### src/rtl/puf_challenge_sequencer.sv
// Challenge/response sequencer for the memristive PUF core. Per request it resets the PUF,
// applies the latched challenge for a settle window, captures the response N_REPEAT times,
// then reports the first response, its stability and its distance to an expected value.
module puf_challenge_sequencer #(
    parameter int unsigned N_CHAL        = 8,
    parameter int unsigned N_RESP        = 8,
    parameter int unsigned SETTLE_CYCLES = 20,
    parameter int unsigned GAP_CYCLES    = 4,
    parameter int unsigned N_REPEAT      = 2,
    parameter int unsigned MAX_HD        = 0,
    localparam int unsigned HD_W         = $clog2(N_RESP + 1)
) (
    input  logic              clk,
    input  logic              rst,
    input  logic              start,
    input  logic              abort,
    input  logic [N_CHAL-1:0] chal_in,
    input  logic [N_RESP-1:0] exp_resp,
    input  logic              exp_valid,
    output logic [N_CHAL-1:0] puf_C,
    output logic              puf_vin_valid,
    output logic              puf_rst_n,
    input  logic [N_RESP-1:0] puf_R,
    output logic              busy,
    output logic              done,
    output logic [N_RESP-1:0] resp_out,
    output logic              stable,
    output logic              match,
    output logic [HD_W-1:0]   hd_out
);

    localparam int unsigned CNT_MAX = (SETTLE_CYCLES > GAP_CYCLES) ? SETTLE_CYCLES : GAP_CYCLES;
    localparam int unsigned CNT_W   = $clog2(CNT_MAX + 1);
    localparam int unsigned REP_W   = $clog2(N_REPEAT + 1);

    typedef enum logic [2:0] {StIdle, StPrst, StSettle, StCompare, StDone} state_e;

    state_e            state_q, state_d;
    logic [CNT_W-1:0]  cyc_q;
    logic [REP_W-1:0]  rep_q;
    logic [N_CHAL-1:0] chal_q;
    logic [N_RESP-1:0] exp_q;
    logic              exp_valid_q;
    logic              differ_q;
    logic [N_RESP-1:0] resp_q;
    logic              vin_q, rst_n_q, busy_q, done_q, stable_q, match_q;
    logic [HD_W-1:0]   hd_q;

    logic              last_gap, last_settle, last_rep;
    logic              accept, cancel, capture;
    logic [HD_W-1:0]   hd_calc;

    function automatic logic [HD_W-1:0] popcount(input logic [N_RESP-1:0] v);
        logic [HD_W-1:0] c;
        c = '0;
        for (int i = 0; i < int'(N_RESP); i++) begin
            c = c + HD_W'(v[i]);
        end
        return c;
    endfunction

    // Decode counter terminal counts and request-level events.
    always_comb begin
        last_gap    = (cyc_q == CNT_W'(GAP_CYCLES - 1));
        last_settle = (cyc_q == CNT_W'(SETTLE_CYCLES - 1));
        last_rep    = (rep_q == REP_W'(N_REPEAT - 1));
        accept      = (state_q == StIdle) && start && !abort;
        cancel      = (state_q != StIdle) && abort;
        capture     = (state_q == StSettle) && last_settle && !abort;
        hd_calc     = popcount(resp_q ^ exp_q);
    end

    // Next-state logic; abort returns to idle from any active state.
    always_comb begin
        state_d = state_q;
        unique case (state_q)
            StIdle:    if (accept) state_d = StPrst;
            StPrst: begin
                if (abort)         state_d = StIdle;
                else if (last_gap) state_d = StSettle;
            end
            StSettle: begin
                if (abort)            state_d = StIdle;
                else if (last_settle) state_d = last_rep ? StCompare : StPrst;
            end
            StCompare: state_d = abort ? StIdle : StDone;
            StDone:    state_d = StIdle;
            default:   state_d = StIdle;
        endcase
    end

    // State register.
    always_ff @(posedge clk or posedge rst) begin
        if (rst) state_q <= StIdle;
        else     state_q <= state_d;
    end

    // Phase cycle counter restarts on every state change; repeat counter counts captures.
    always_ff @(posedge clk or posedge rst) begin
        if (rst) begin
            cyc_q <= '0;
            rep_q <= '0;
        end else begin
            if (state_d != state_q || !(state_q == StPrst || state_q == StSettle)) begin
                cyc_q <= '0;
            end else begin
                cyc_q <= cyc_q + CNT_W'(1);
            end
            if (state_q == StIdle || cancel) begin
                rep_q <= '0;
            end else if (capture) begin
                rep_q <= rep_q + REP_W'(1);
            end
        end
    end

    // Registered outputs and datapath; PUF controls follow the state being entered.
    always_ff @(posedge clk or posedge rst) begin
        if (rst) begin
            chal_q      <= '0;
            exp_q       <= '0;
            exp_valid_q <= 1'b0;
            differ_q    <= 1'b0;
            resp_q      <= '0;
            vin_q       <= 1'b0;
            rst_n_q     <= 1'b0;
            busy_q      <= 1'b0;
            done_q      <= 1'b0;
            stable_q    <= 1'b0;
            match_q     <= 1'b0;
            hd_q        <= '0;
        end else begin
            rst_n_q <= (state_d != StPrst);
            vin_q   <= (state_d == StSettle);
            busy_q  <= (state_d != StIdle);
            done_q  <= (state_d == StDone);
            if (accept) begin
                chal_q      <= chal_in;
                exp_q       <= exp_resp;
                exp_valid_q <= exp_valid;
                differ_q    <= 1'b0;
                stable_q    <= 1'b0;
                match_q     <= 1'b0;
                hd_q        <= '0;
            end
            if (cancel) begin
                differ_q <= 1'b0;
                resp_q   <= '0;
                stable_q <= 1'b0;
                match_q  <= 1'b0;
                hd_q     <= '0;
            end
            if (capture) begin
                if (rep_q == '0)          resp_q   <= puf_R;
                else if (puf_R != resp_q) differ_q <= 1'b1;
            end
            if (state_q == StCompare && !abort) begin
                hd_q     <= hd_calc;
                match_q  <= exp_valid_q && (32'(hd_calc) <= MAX_HD);
                stable_q <= !differ_q;
            end
        end
    end

    assign puf_C         = chal_q;
    assign puf_vin_valid = vin_q;
    assign puf_rst_n     = rst_n_q;
    assign busy          = busy_q;
    assign done          = done_q;
    assign resp_out      = resp_q;
    assign stable        = stable_q;
    assign match         = match_q;
    assign hd_out        = hd_q;

endmodule

### config.mk
export PLATFORM = asap7
export DESIGN_NAME = puf_challenge_sequencer
export DESIGN_NICKNAME = d
export VERILOG_FILES = /design/src/rtl/puf_challenge_sequencer.sv
export SDC_FILE = /design/constraint.sdc
export NUM_CORES = 1
export LEC_CHECK = 0
export BUFFER_PORTS_ARGS = -buffer_cell BUFx3_ASAP7_75t_R
export CORE_ASPECT_RATIO = 2
export CORE_UTILIZATION = 40
export CORNER = BC
export CTS_BUF_LIST = BUFx2_ASAP7_75t_R
export DETAILED_ROUTE_END_ITERATION = 10
export PLACE_DENSITY = 0.7
export SYNTH_ARGS = -nofsm -noshare
export SYNTH_HDL_FRONTEND = slang
export SYNTH_SLANG_ARGS = --single-unit
### constraint.sdc
# times in ps, capacitances in fF
create_clock -name clk -period 320 [get_ports clk]
set_clock_uncertainty 20 [all_clocks]
set_input_delay 32 -clock clk [delete_from_list [all_inputs] [get_ports clk]]
set_output_delay 32 -clock clk [all_outputs]
set_load 5 [all_outputs]
==> results of run 1 <==
==> cell type report <==
cell class	instances	area, um^2
clock buffers	6	0.437
clock inverters	2	0.131
fillers	483	35.4
inverters	42	1.88
multi-input cells	136	15.2
flip-flops and latches	45	17.1
well taps	96	2.80
tie cells	45	1.97
repair buffers	120	9.78
==> worst max-delay path by stage <==
stage / cells past startpoint / slack (ps) / end / start
after floorplan: 9 / -31 / hd_out[3] / resp_out[1]
after global routing: 11 / -41 / hd_out[3] / exp_q[1]
final: 11 / -30 / hd_out[3] / exp_q[1]
after CTS: 11 / -36 / hd_out[3] / exp_q[0]
after detailed placement: 11 / -36 / hd_out[3] / resp_out[1]
after global placement: 11 / -26 / hd_out[3] / exp_q[1]
==> layer usage <==
layer	share of wire	track usage	wire (um)	vias to the layer above
M1	-	-	-	1021
M2	0.32	0.115	217	1409
M3	0.58	0.168	401	108
M4	0.045	0.0201	31	39
M5	0.054	0.0298	37	0
M6	0	0	0	0
M7	0	0	0	-
==> metrics by stage <==
step / hold slack [ps] / worst slack (ps) / cells / TNS (ps)
after global placement: 19.3 / -26.4 / 428 / -86.8
after floorplan: 14.9 / -31.2 / 274 / -93.9
after CTS: 1.62 / -35.8 / 490 / -135
after detailed placement: 20.1 / -36.1 / 428 / -136
after global routing: 0.750 / -41.2 / 492 / -166
final: 2.19 / -30.3 / 492 / -112
==> state kept, by name, summed over array words and instances (netlist names), 2 cells and up <==
| name | cells |
|---|---|
| exp_q | 8 |
| rep_q | 2 |
| state_q | 2 |
| puf_C | 8 |
| resp_out | 8 |
| hd_out | 4 |
| cyc_q | 5 |
==> worst min-delay path: cells and delay by family <==
family / cells / cell delay, ps
buffers and inverters: 2 / 24
AND/OR/NAND/NOR: 2 / 22
==> kinds of logic after synthesis <==
logic type | share of synthesized area
flip-flops | 0.491
buffers and inverters | 0.0717
AO/OA/AOI/OAI | 0.135
XOR/XNOR | 0.0969
AND/OR/NAND/NOR | 0.181
adder cells (fa/ha/maj) | 0.0235
other | 0.00126
==> report_power, final <==
part / switching [W] / internal [W]
logic: 0.000124 / 0.000154
registers: 0.0000147 / 0.000171
clock network: 0.0000682 / 0.0000280
total: 0.000206 / 0.000354
==> cells in the mapped netlist, drive strengths merged <==
cell       number
INV            42
OR5             2
DFFASRHQN      45
AO21           11
AO22            3
BUF             6
OR3             9
AND3            5
AO32            2
OA211           8
AND5            2
NOR3            1
OR4             4
NAND2          23
AND2            8
TIEHI           1
FA              4
AND4            4
XOR2           17
OA21           18
XNOR2           4
OR2             4
OAI21           3
NOR2            4
==> timing repair <==
action / 4_1_cts / 5_1_grt
hold endpoints to repair: 43 / 0
pin swaps: 5 / 8
hold buffers: 53 / 0
setup endpoints to repair: 5 / 5
gates resized for setup: 0 / 1
gates cloned: 0 / 0
setup buffers: 1 / 2
==> qor.yml, run 1 <==
status: "finished, violations left"
failed_checks: "setup timing"
peakVddDrop_v: 0.00337
hp-class: "in -> reg"
placed_area_um2: 44.5
die_x_um: 8.59
avgSynthCellArea_um2: 0.151
critPathMaxStageDelay_ps: 48
finalSetupViolCount: 5
drc: 0
grt_max_degree: 37
final_cell_area_um2: 49.3
rrSetupSlack_ps: -30
synthTopCellsByArea: "DFFASRHQNx1 (49%), XOR2x2 (7.8%), NAND2x1 (5.8%)"
core_um2: 84.7
cts.sinks: 45
rr_endpoint: "hd_out[3]"
final_layout_size_suffix_gt1_frac: 0.485
overflow: 0
place_hpwl_um: 532
port_buffers: 54
cts_tree: "built"
maxCapViolCount: 0
drt_iter0_drc: 30
initial_core_util: 0.411
worstPathArrival_ps: 359
crit_path_end_kind: "flip-flop"
hold_depth: 4
fmax_mhz: 2850
critPathRequiredTime_ps: 328
fin_crit_sh: 1.09
wl_um: 688
max_slew_margin: 0.692
post_drt_wl_per_cell_um: 1.40
p_leak_nw: 26.8
cp_slowest_cell: "DFFASRHQNx1"
cts_buffers: 5
synth.top_cell.area_share: 0.491
worstMarginPinSlew_ps: 98.7
fin_util: 0.582
drtPass1Iterations: 2
hp-start: "abort"
critical_path_peak_fanout: 3
yosys_warnings: 1
antenna_left: 0
via_count: 2577
slew_viol_final: 0
rows: 48
yosys.area.top_type: "DFFASRHQNx1"
fin_ws_ps: -30.3
clk_pin_slew_ps: 30
cp_common_cell: "FAx1"
final_cell_mix: "BUFx3 (66), BUFx2 (59), DFFASRHQNx1 (45), TIEHIx1 (45), INVx1 (39)"
synth-seq-cells: 45
dieArea_um2: 130
layout_min_cycle_time_ps: 350
synth_seq_area_share: 0.491
r2r_start: "exp_q[1]"
crit_buf_inv: 3
grt_pass1_wl_um: 1160
synthCells: 230
grt_pass1_vias: 2673
critPathKind: "reg -> reg"
htreeDepth: 2
rsz0062_at_grt: "yes"
n_antenna_cell: 0
grt_util_all_layers: 0.0692
final-hold-violation-count: 0
p_total_w: 0.000560
power_density_nw_per_um2: 11400
finalNetCount: 428
clk_path_buf_depth: 2
area_delta_synth_final_pct: 41.6
die_y_um: 15.2
path_cells: "XOR2x2 -> FAx1 -> INVx1 -> FAx1 -> INVx1 -> FAx1 -> FAx1 -> INVx1 -> OR3x1 -> OR4x1 -> OAI21x1"
routabilityCongestion: 0.524
worstRegToRegCells: 11
cts-root-buf: "BUFx2"
critPathLaunchType: "flip-flop"
clk_latency_ps: 42
min_to: "rep_q[1]"
io_pins: 55
synth_area_um2: 34.8
critPathTopFamily: "adder cells"
final_common_cell: "BUFx3"
detail_route.vias_per_cell: 5.24
yosysUniqueCellTypes: 30
(Power assumes the default switching activity.)
==> inputs of run 2 (changes only) <==
- CELL_PAD_IN_SITES_DETAIL_PLACEMENT: unset -> 0
- CELL_PAD_IN_SITES_GLOBAL_PLACEMENT: unset -> 1
- PLACE_DENSITY: 0.7 -> 0.82
==> qor.yml, run 2 (synthesis results as in run 1) <==
detail_route.vias_per_cell: 5.24
area_delta_synth_final_pct: 41.2
antenna_left: 0
htreeDepth: 2
hp-start: "abort"
clk_path_buf_depth: 2
p_clk_frac: 0.179
post_drt_wl_per_cell_um: 1.42
fin_ws_ps: -35.2
final-hold-violation-count: 0
critPathTopFamily: "adder cells"
worstMarginPinSlew_ps: 150
fin_crit_sh: 1.11
place_inst: 428
rrSetupSlack_ps: -35
p_comb_frac: 0.489
critPathLaunchType: "flip-flop"
routabilityCongestion: 0.513
intPower_w: 0.000352
peakVddDrop_v: 0.00302
busiest_layer: "M3"
via_count: 2561
port_buffers: 54
layout_min_cycle_time_ps: 355
crit_path_end_kind: "flip-flop"
final_common_cell: "BUFx3"
io_pins: 55
grt_util_m3: 0.165
worstPathArrival_ps: 363
n_antenna_cell: 0
place_ws_ps: -38.4
critPathKind: "reg -> reg"
maxCapViolCount: 0
rsz0062_at_grt: "yes"
place_hpwl_um: 534
rr_endpoint: "hd_out[3]"
seqPwrFrac: 0.332
hp-class: "in -> reg"
rows: 48
finalNetCount: 425
layoutNonFillerInstCount: 489
drtPass1Iterations: 2
fmax_mhz: 2820
grt_util_all_layers: 0.0698
r2r_start: "resp_out[1]"
critPathRequiredTime_ps: 328
power_density_nw_per_um2: 11400
cts.sinks: 45
drc: 0
drt_iter0_drc: 41
critical_path_peak_fanout: 3
cts_tree: "built"
grt_max_degree: 25
cts_buffers: 5
cts-root-buf: "BUFx2"
final_layout_size_suffix_gt1_frac: 0.481
status: "finished, violations left"
slew_viol_final: 0
clk_pin_slew_ps: 30
p_leak_nw: 26.7
path_cells: "XOR2x2 -> FAx1 -> INVx1 -> FAx1 -> INVx1 -> FAx1 -> FAx1 -> INVx1 -> OR3x1 -> OR4x1 -> OAI21x1"
dieArea_um2: 130
die_y_um: 15.2
worstRegToRegCells: 11
grtUsagem4: 0.0183
die_x_um: 8.59
final.setup.tns_ps: -129
finalSetupViolCount: 5
final_cell_mix: "BUFx3 (63), BUFx2 (58), DFFASRHQNx1 (45), TIEHIx1 (45), INVx1 (39)"
crit_buf_inv: 3
cp_slowest_cell: "DFFASRHQNx1"
grt_pass1_wl_um: 1170
critPathMaxStageDelay_ps: 49
switching_share: 0.372
hold_depth: 4
overflow: 0
max_slew_margin: 0.531
cp_common_cell: "FAx1"
core_um2: 84.7
failed_checks: "setup timing"
min_to: "rep_q[1]"
wl_um: 696
grtUsagem2: 0.121
grt_pass1_vias: 2561
initial_core_util: 0.411
clk_latency_ps: 41
p_switching_w: 0.000209
run 2: how the worst max path moves through the flow:
stage	start	to	slack (ps)	cells past startpoint
final	resp_out[1]	hd_out[3]	-35	11
after global routing	resp_out[1]	hd_out[3]	-47	11
after CTS	exp_q[0]	hd_out[3]	-37	11
after detailed placement	exp_q[1]	hd_out[3]	-38	11
after global placement	exp_q[1]	hd_out[3]	-26	11
after floorplan	resp_out[1]	hd_out[3]	-31	9
run 2: layer usage:
metal  wire, um  up-vias
M1            -     1014
M2          220     1397
M3          401      108
M4           35       42
M5           38        0
M6            0        0
M7            0        -
run 2: cell type report:
type | count | area [um^2]
Clock buffer | 6 | 0.437
Timing Repair Buffer | 117 | 9.59
Tie cell | 45 | 1.97
Tap cell | 96 | 2.80
Fill cell | 467 | 35.6
Sequential cell | 45 | 17.1
Clock inverter | 2 | 0.175
Multi-Input combinational cell | 136 | 15.2
Inverter | 42 | 1.88
run 2: worst reg2reg max path: stages, from the launching register on:
cell and delay, ps:
DFFASRHQNx1 49, XOR2x2 26, FAx1 47, INVx1 14
FAx1 42, INVx1 12, FAx1 24, FAx1 33
INVx1 12, OR3x1 27, OR4x1 30, OAI21x1 7
run 2: power groups by stage:
stage	clock, W	combinational, W	sequential, W
finish	0.000100	0.000274	0.000186
global route	0.000108	0.000285	0.000188
CTS	0.000103	0.000275	0.000186
detailed placement	0	0.000257	0.000191
global placement	0	0.000254	0.000191
floorplan	0	0.000193	0.000190
run 2: stage by stage:
step / power, W / util / instance area (um^2) / hold slack (ps)
2_1_floorplan: 0.000383 / - / 36.7 / 14.9
5_1_grt: 0.000581 / 0.580 / 49.1 / 1.50
3_5_place_dp: 0.000448 / 0.527 / 44.6 / 19.6
3_3_place_gp: 0.000445 / 0.527 / 44.6 / 19.2
6_report: 0.000561 / 0.580 / 49.1 / 2.47
4_1_cts: 0.000564 / 0.580 / 49.1 / 0.892
run 2: repair_timing:
action                     4_1_cts  5_1_grt
resized for setup                0        1
pin swaps                       11        5
setup endpoints to repair        5        5
hold endpoints to repair        30        0
hold buffers                    52        0
setup buffers                    1        0
==> inputs of run 3 (changes only) <==
==> constraint.sdc (replaced) <==
# times in ps, capacitances in fF
create_clock -name clk -period 320 [get_ports clk]
set_clock_uncertainty 20 [all_clocks]
set_input_delay 80 -clock clk [delete_from_list [all_inputs] [get_ports clk]]
set_output_delay 80 -clock clk [all_outputs]
set_load 5 [all_outputs]
==> qor.yml, run 3 (synthesis results as in run 1) <==
status: "finished, violations left"
failed_checks: "setup timing"
grt_pass1_wl_um: 1060
fin_ws_ps: -32.1
detail_route.vias_per_cell: 5.32
rrSetupSlack_ps: -32
cts-root-buf: "BUFx2"
final-hold-violation-count: 0
grt_util_all_layers: 0.0647
area_delta_synth_final_pct: 31.2
grtUsagem4: 0.0186
die_y_um: 15.2
place_ws_ps: -36.3
die_x_um: 8.59
rr_endpoint: "hd_out[3]"
worstPathArrival_ps: 361
post_drt_wl_per_cell_um: 1.48
worstMarginPinSlew_ps: 147
htreeDepth: 2
hp-class: "reg -> reg"
fill_cells: 497
final_cell_area_um2: 45.6
routabilityCongestion: 0.509
place_hpwl_um: 519
clk_path_buf_depth: 2
grt_max_degree: 46
busiest_layer: "M3"
critPathRequiredTime_ps: 329
max_slew_margin: 0.542
antenna_left: 0
slew_viol_final: 0
grt_util_m3: 0.149
layout_min_cycle_time_ps: 352
final_layout_size_suffix_gt1_frac: 0.409
min_to: "hd_out[3]"
clk_latency_ps: 43
port_buffers: 54
initial_core_util: 0.411
hold_depth: 1
seq_area_um2: 17.1
grt_pass1_vias: 2324
core_um2: 84.7
overflow: 0
io_pins: 55
p_leak_nw: 24.7
crit_path_end_kind: "flip-flop"
final_cell_mix: "BUFx3 (68), DFFASRHQNx1 (45), TIEHIx1 (45)"
grtUsagem2: 0.114
maxCapViolCount: 0
final_common_cell: "BUFx3"
critPathLaunchType: "flip-flop"
drtPass1Iterations: 2
r2r_start: "resp_out[1]"
placed_area_um2: 44.5
drc: 0
rows: 48
cts_buffers: 5
multiInputGateArea_um2: 15.2
worstRegToRegCells: 11
power_density_nw_per_um2: 12300
via_count: 2345
dieArea_um2: 130
cts.sinks: 45
fin_crit_sh: 1.10
clk_pin_slew_ps: 34
finalSetupViolCount: 5
peakVddDrop_v: 0.00347
n_antenna_cell: 0
drt_iter0_drc: 24
hp-start: "hd_out[3]"
critical_path_peak_fanout: 3
rsz0062_at_grt: "yes"
critPathKind: "reg -> reg"
finalNetCount: 377
cts_tree: "built"
wl_um: 654
fmax_mhz: 2840
-- run 3: worst max-delay path by stage --
| stage | to | depth (start not counted) | start | slack (ps) |
|---|---|---|---|---|
| final | hd_out[3] | 11 | resp_out[1] | -32 |
| after global routing | hd_out[3] | 11 | exp_q[1] | -41 |
| after CTS | hd_out[3] | 11 | exp_q[0] | -32 |
| after detailed placement | hd_out[3] | 11 | resp_out[1] | -36 |
| after global placement | hd_out[3] | 11 | exp_q[1] | -26 |
| after floorplan | hd_out[3] | 9 | resp_out[1] | -31 |
-- run 3: cell type report --
cell class              count  share of cell area
flip-flops and latches     45               0.374
inverters                  42              0.0412
tie cells                  45              0.0431
clock buffers               5             0.00799
multi-input cells         136               0.333
well taps                  96              0.0614
repair buffers             69               0.134
clock inverters             3             0.00575
-- run 3: what timing repair did --
action	in CTS	in global routing
pin swaps	9	4
setup endpoints to repair	5	5
gates resized for setup	0	1
setup buffers	3	2
hold buffers	0	0
-- run 3: where the power goes --
group	switching [W]	leakage, nW	internal (W)
logic	0.000122	19.4	0.000148
clock network	0.0000752	0.413	0.0000282
registers	0.0000144	4.93	0.000172
-- run 3: critical path, stage by stage (launching register included) --
cell and delay [ps]:
DFFASRHQNx1 50, XOR2x2 26, FAx1 40, INVx1 13, FAx1 42, INVx1 13, FAx1 25, FAx1 33
INVx1 12, OR3x1 27, OR4x1 28, OAI21x1 6
-- run 3: through the flow --
stage / cells / utilization / power [W] / TNS, ps / hold WS (ps)
final: 441 / 0.539 / 0.000559 / -123 / 19.9
after detailed placement: 428 / 0.526 / 0.000447 / -138 / 19.3
after CTS: 439 / 0.537 / 0.000556 / -123 / 20.1
after global placement: 428 / 0.526 / 0.000444 / -85.2 / 19.2
after global routing: 441 / 0.539 / 0.000579 / -170 / 21.2
after floorplan: 274 / - / 0.000383 / -93.9 / 16.9
-- run 3: metal layers --
| metal | share of wire | wire length, um |
|---|---|---|
| M7 | 0 | 0 |
| M4 | 0.049 | 32 |
| M2 | 0.32 | 209 |
| M5 | 0.057 | 37 |
| M6 | 0 | 0 |
| M3 | 0.57 | 374 |
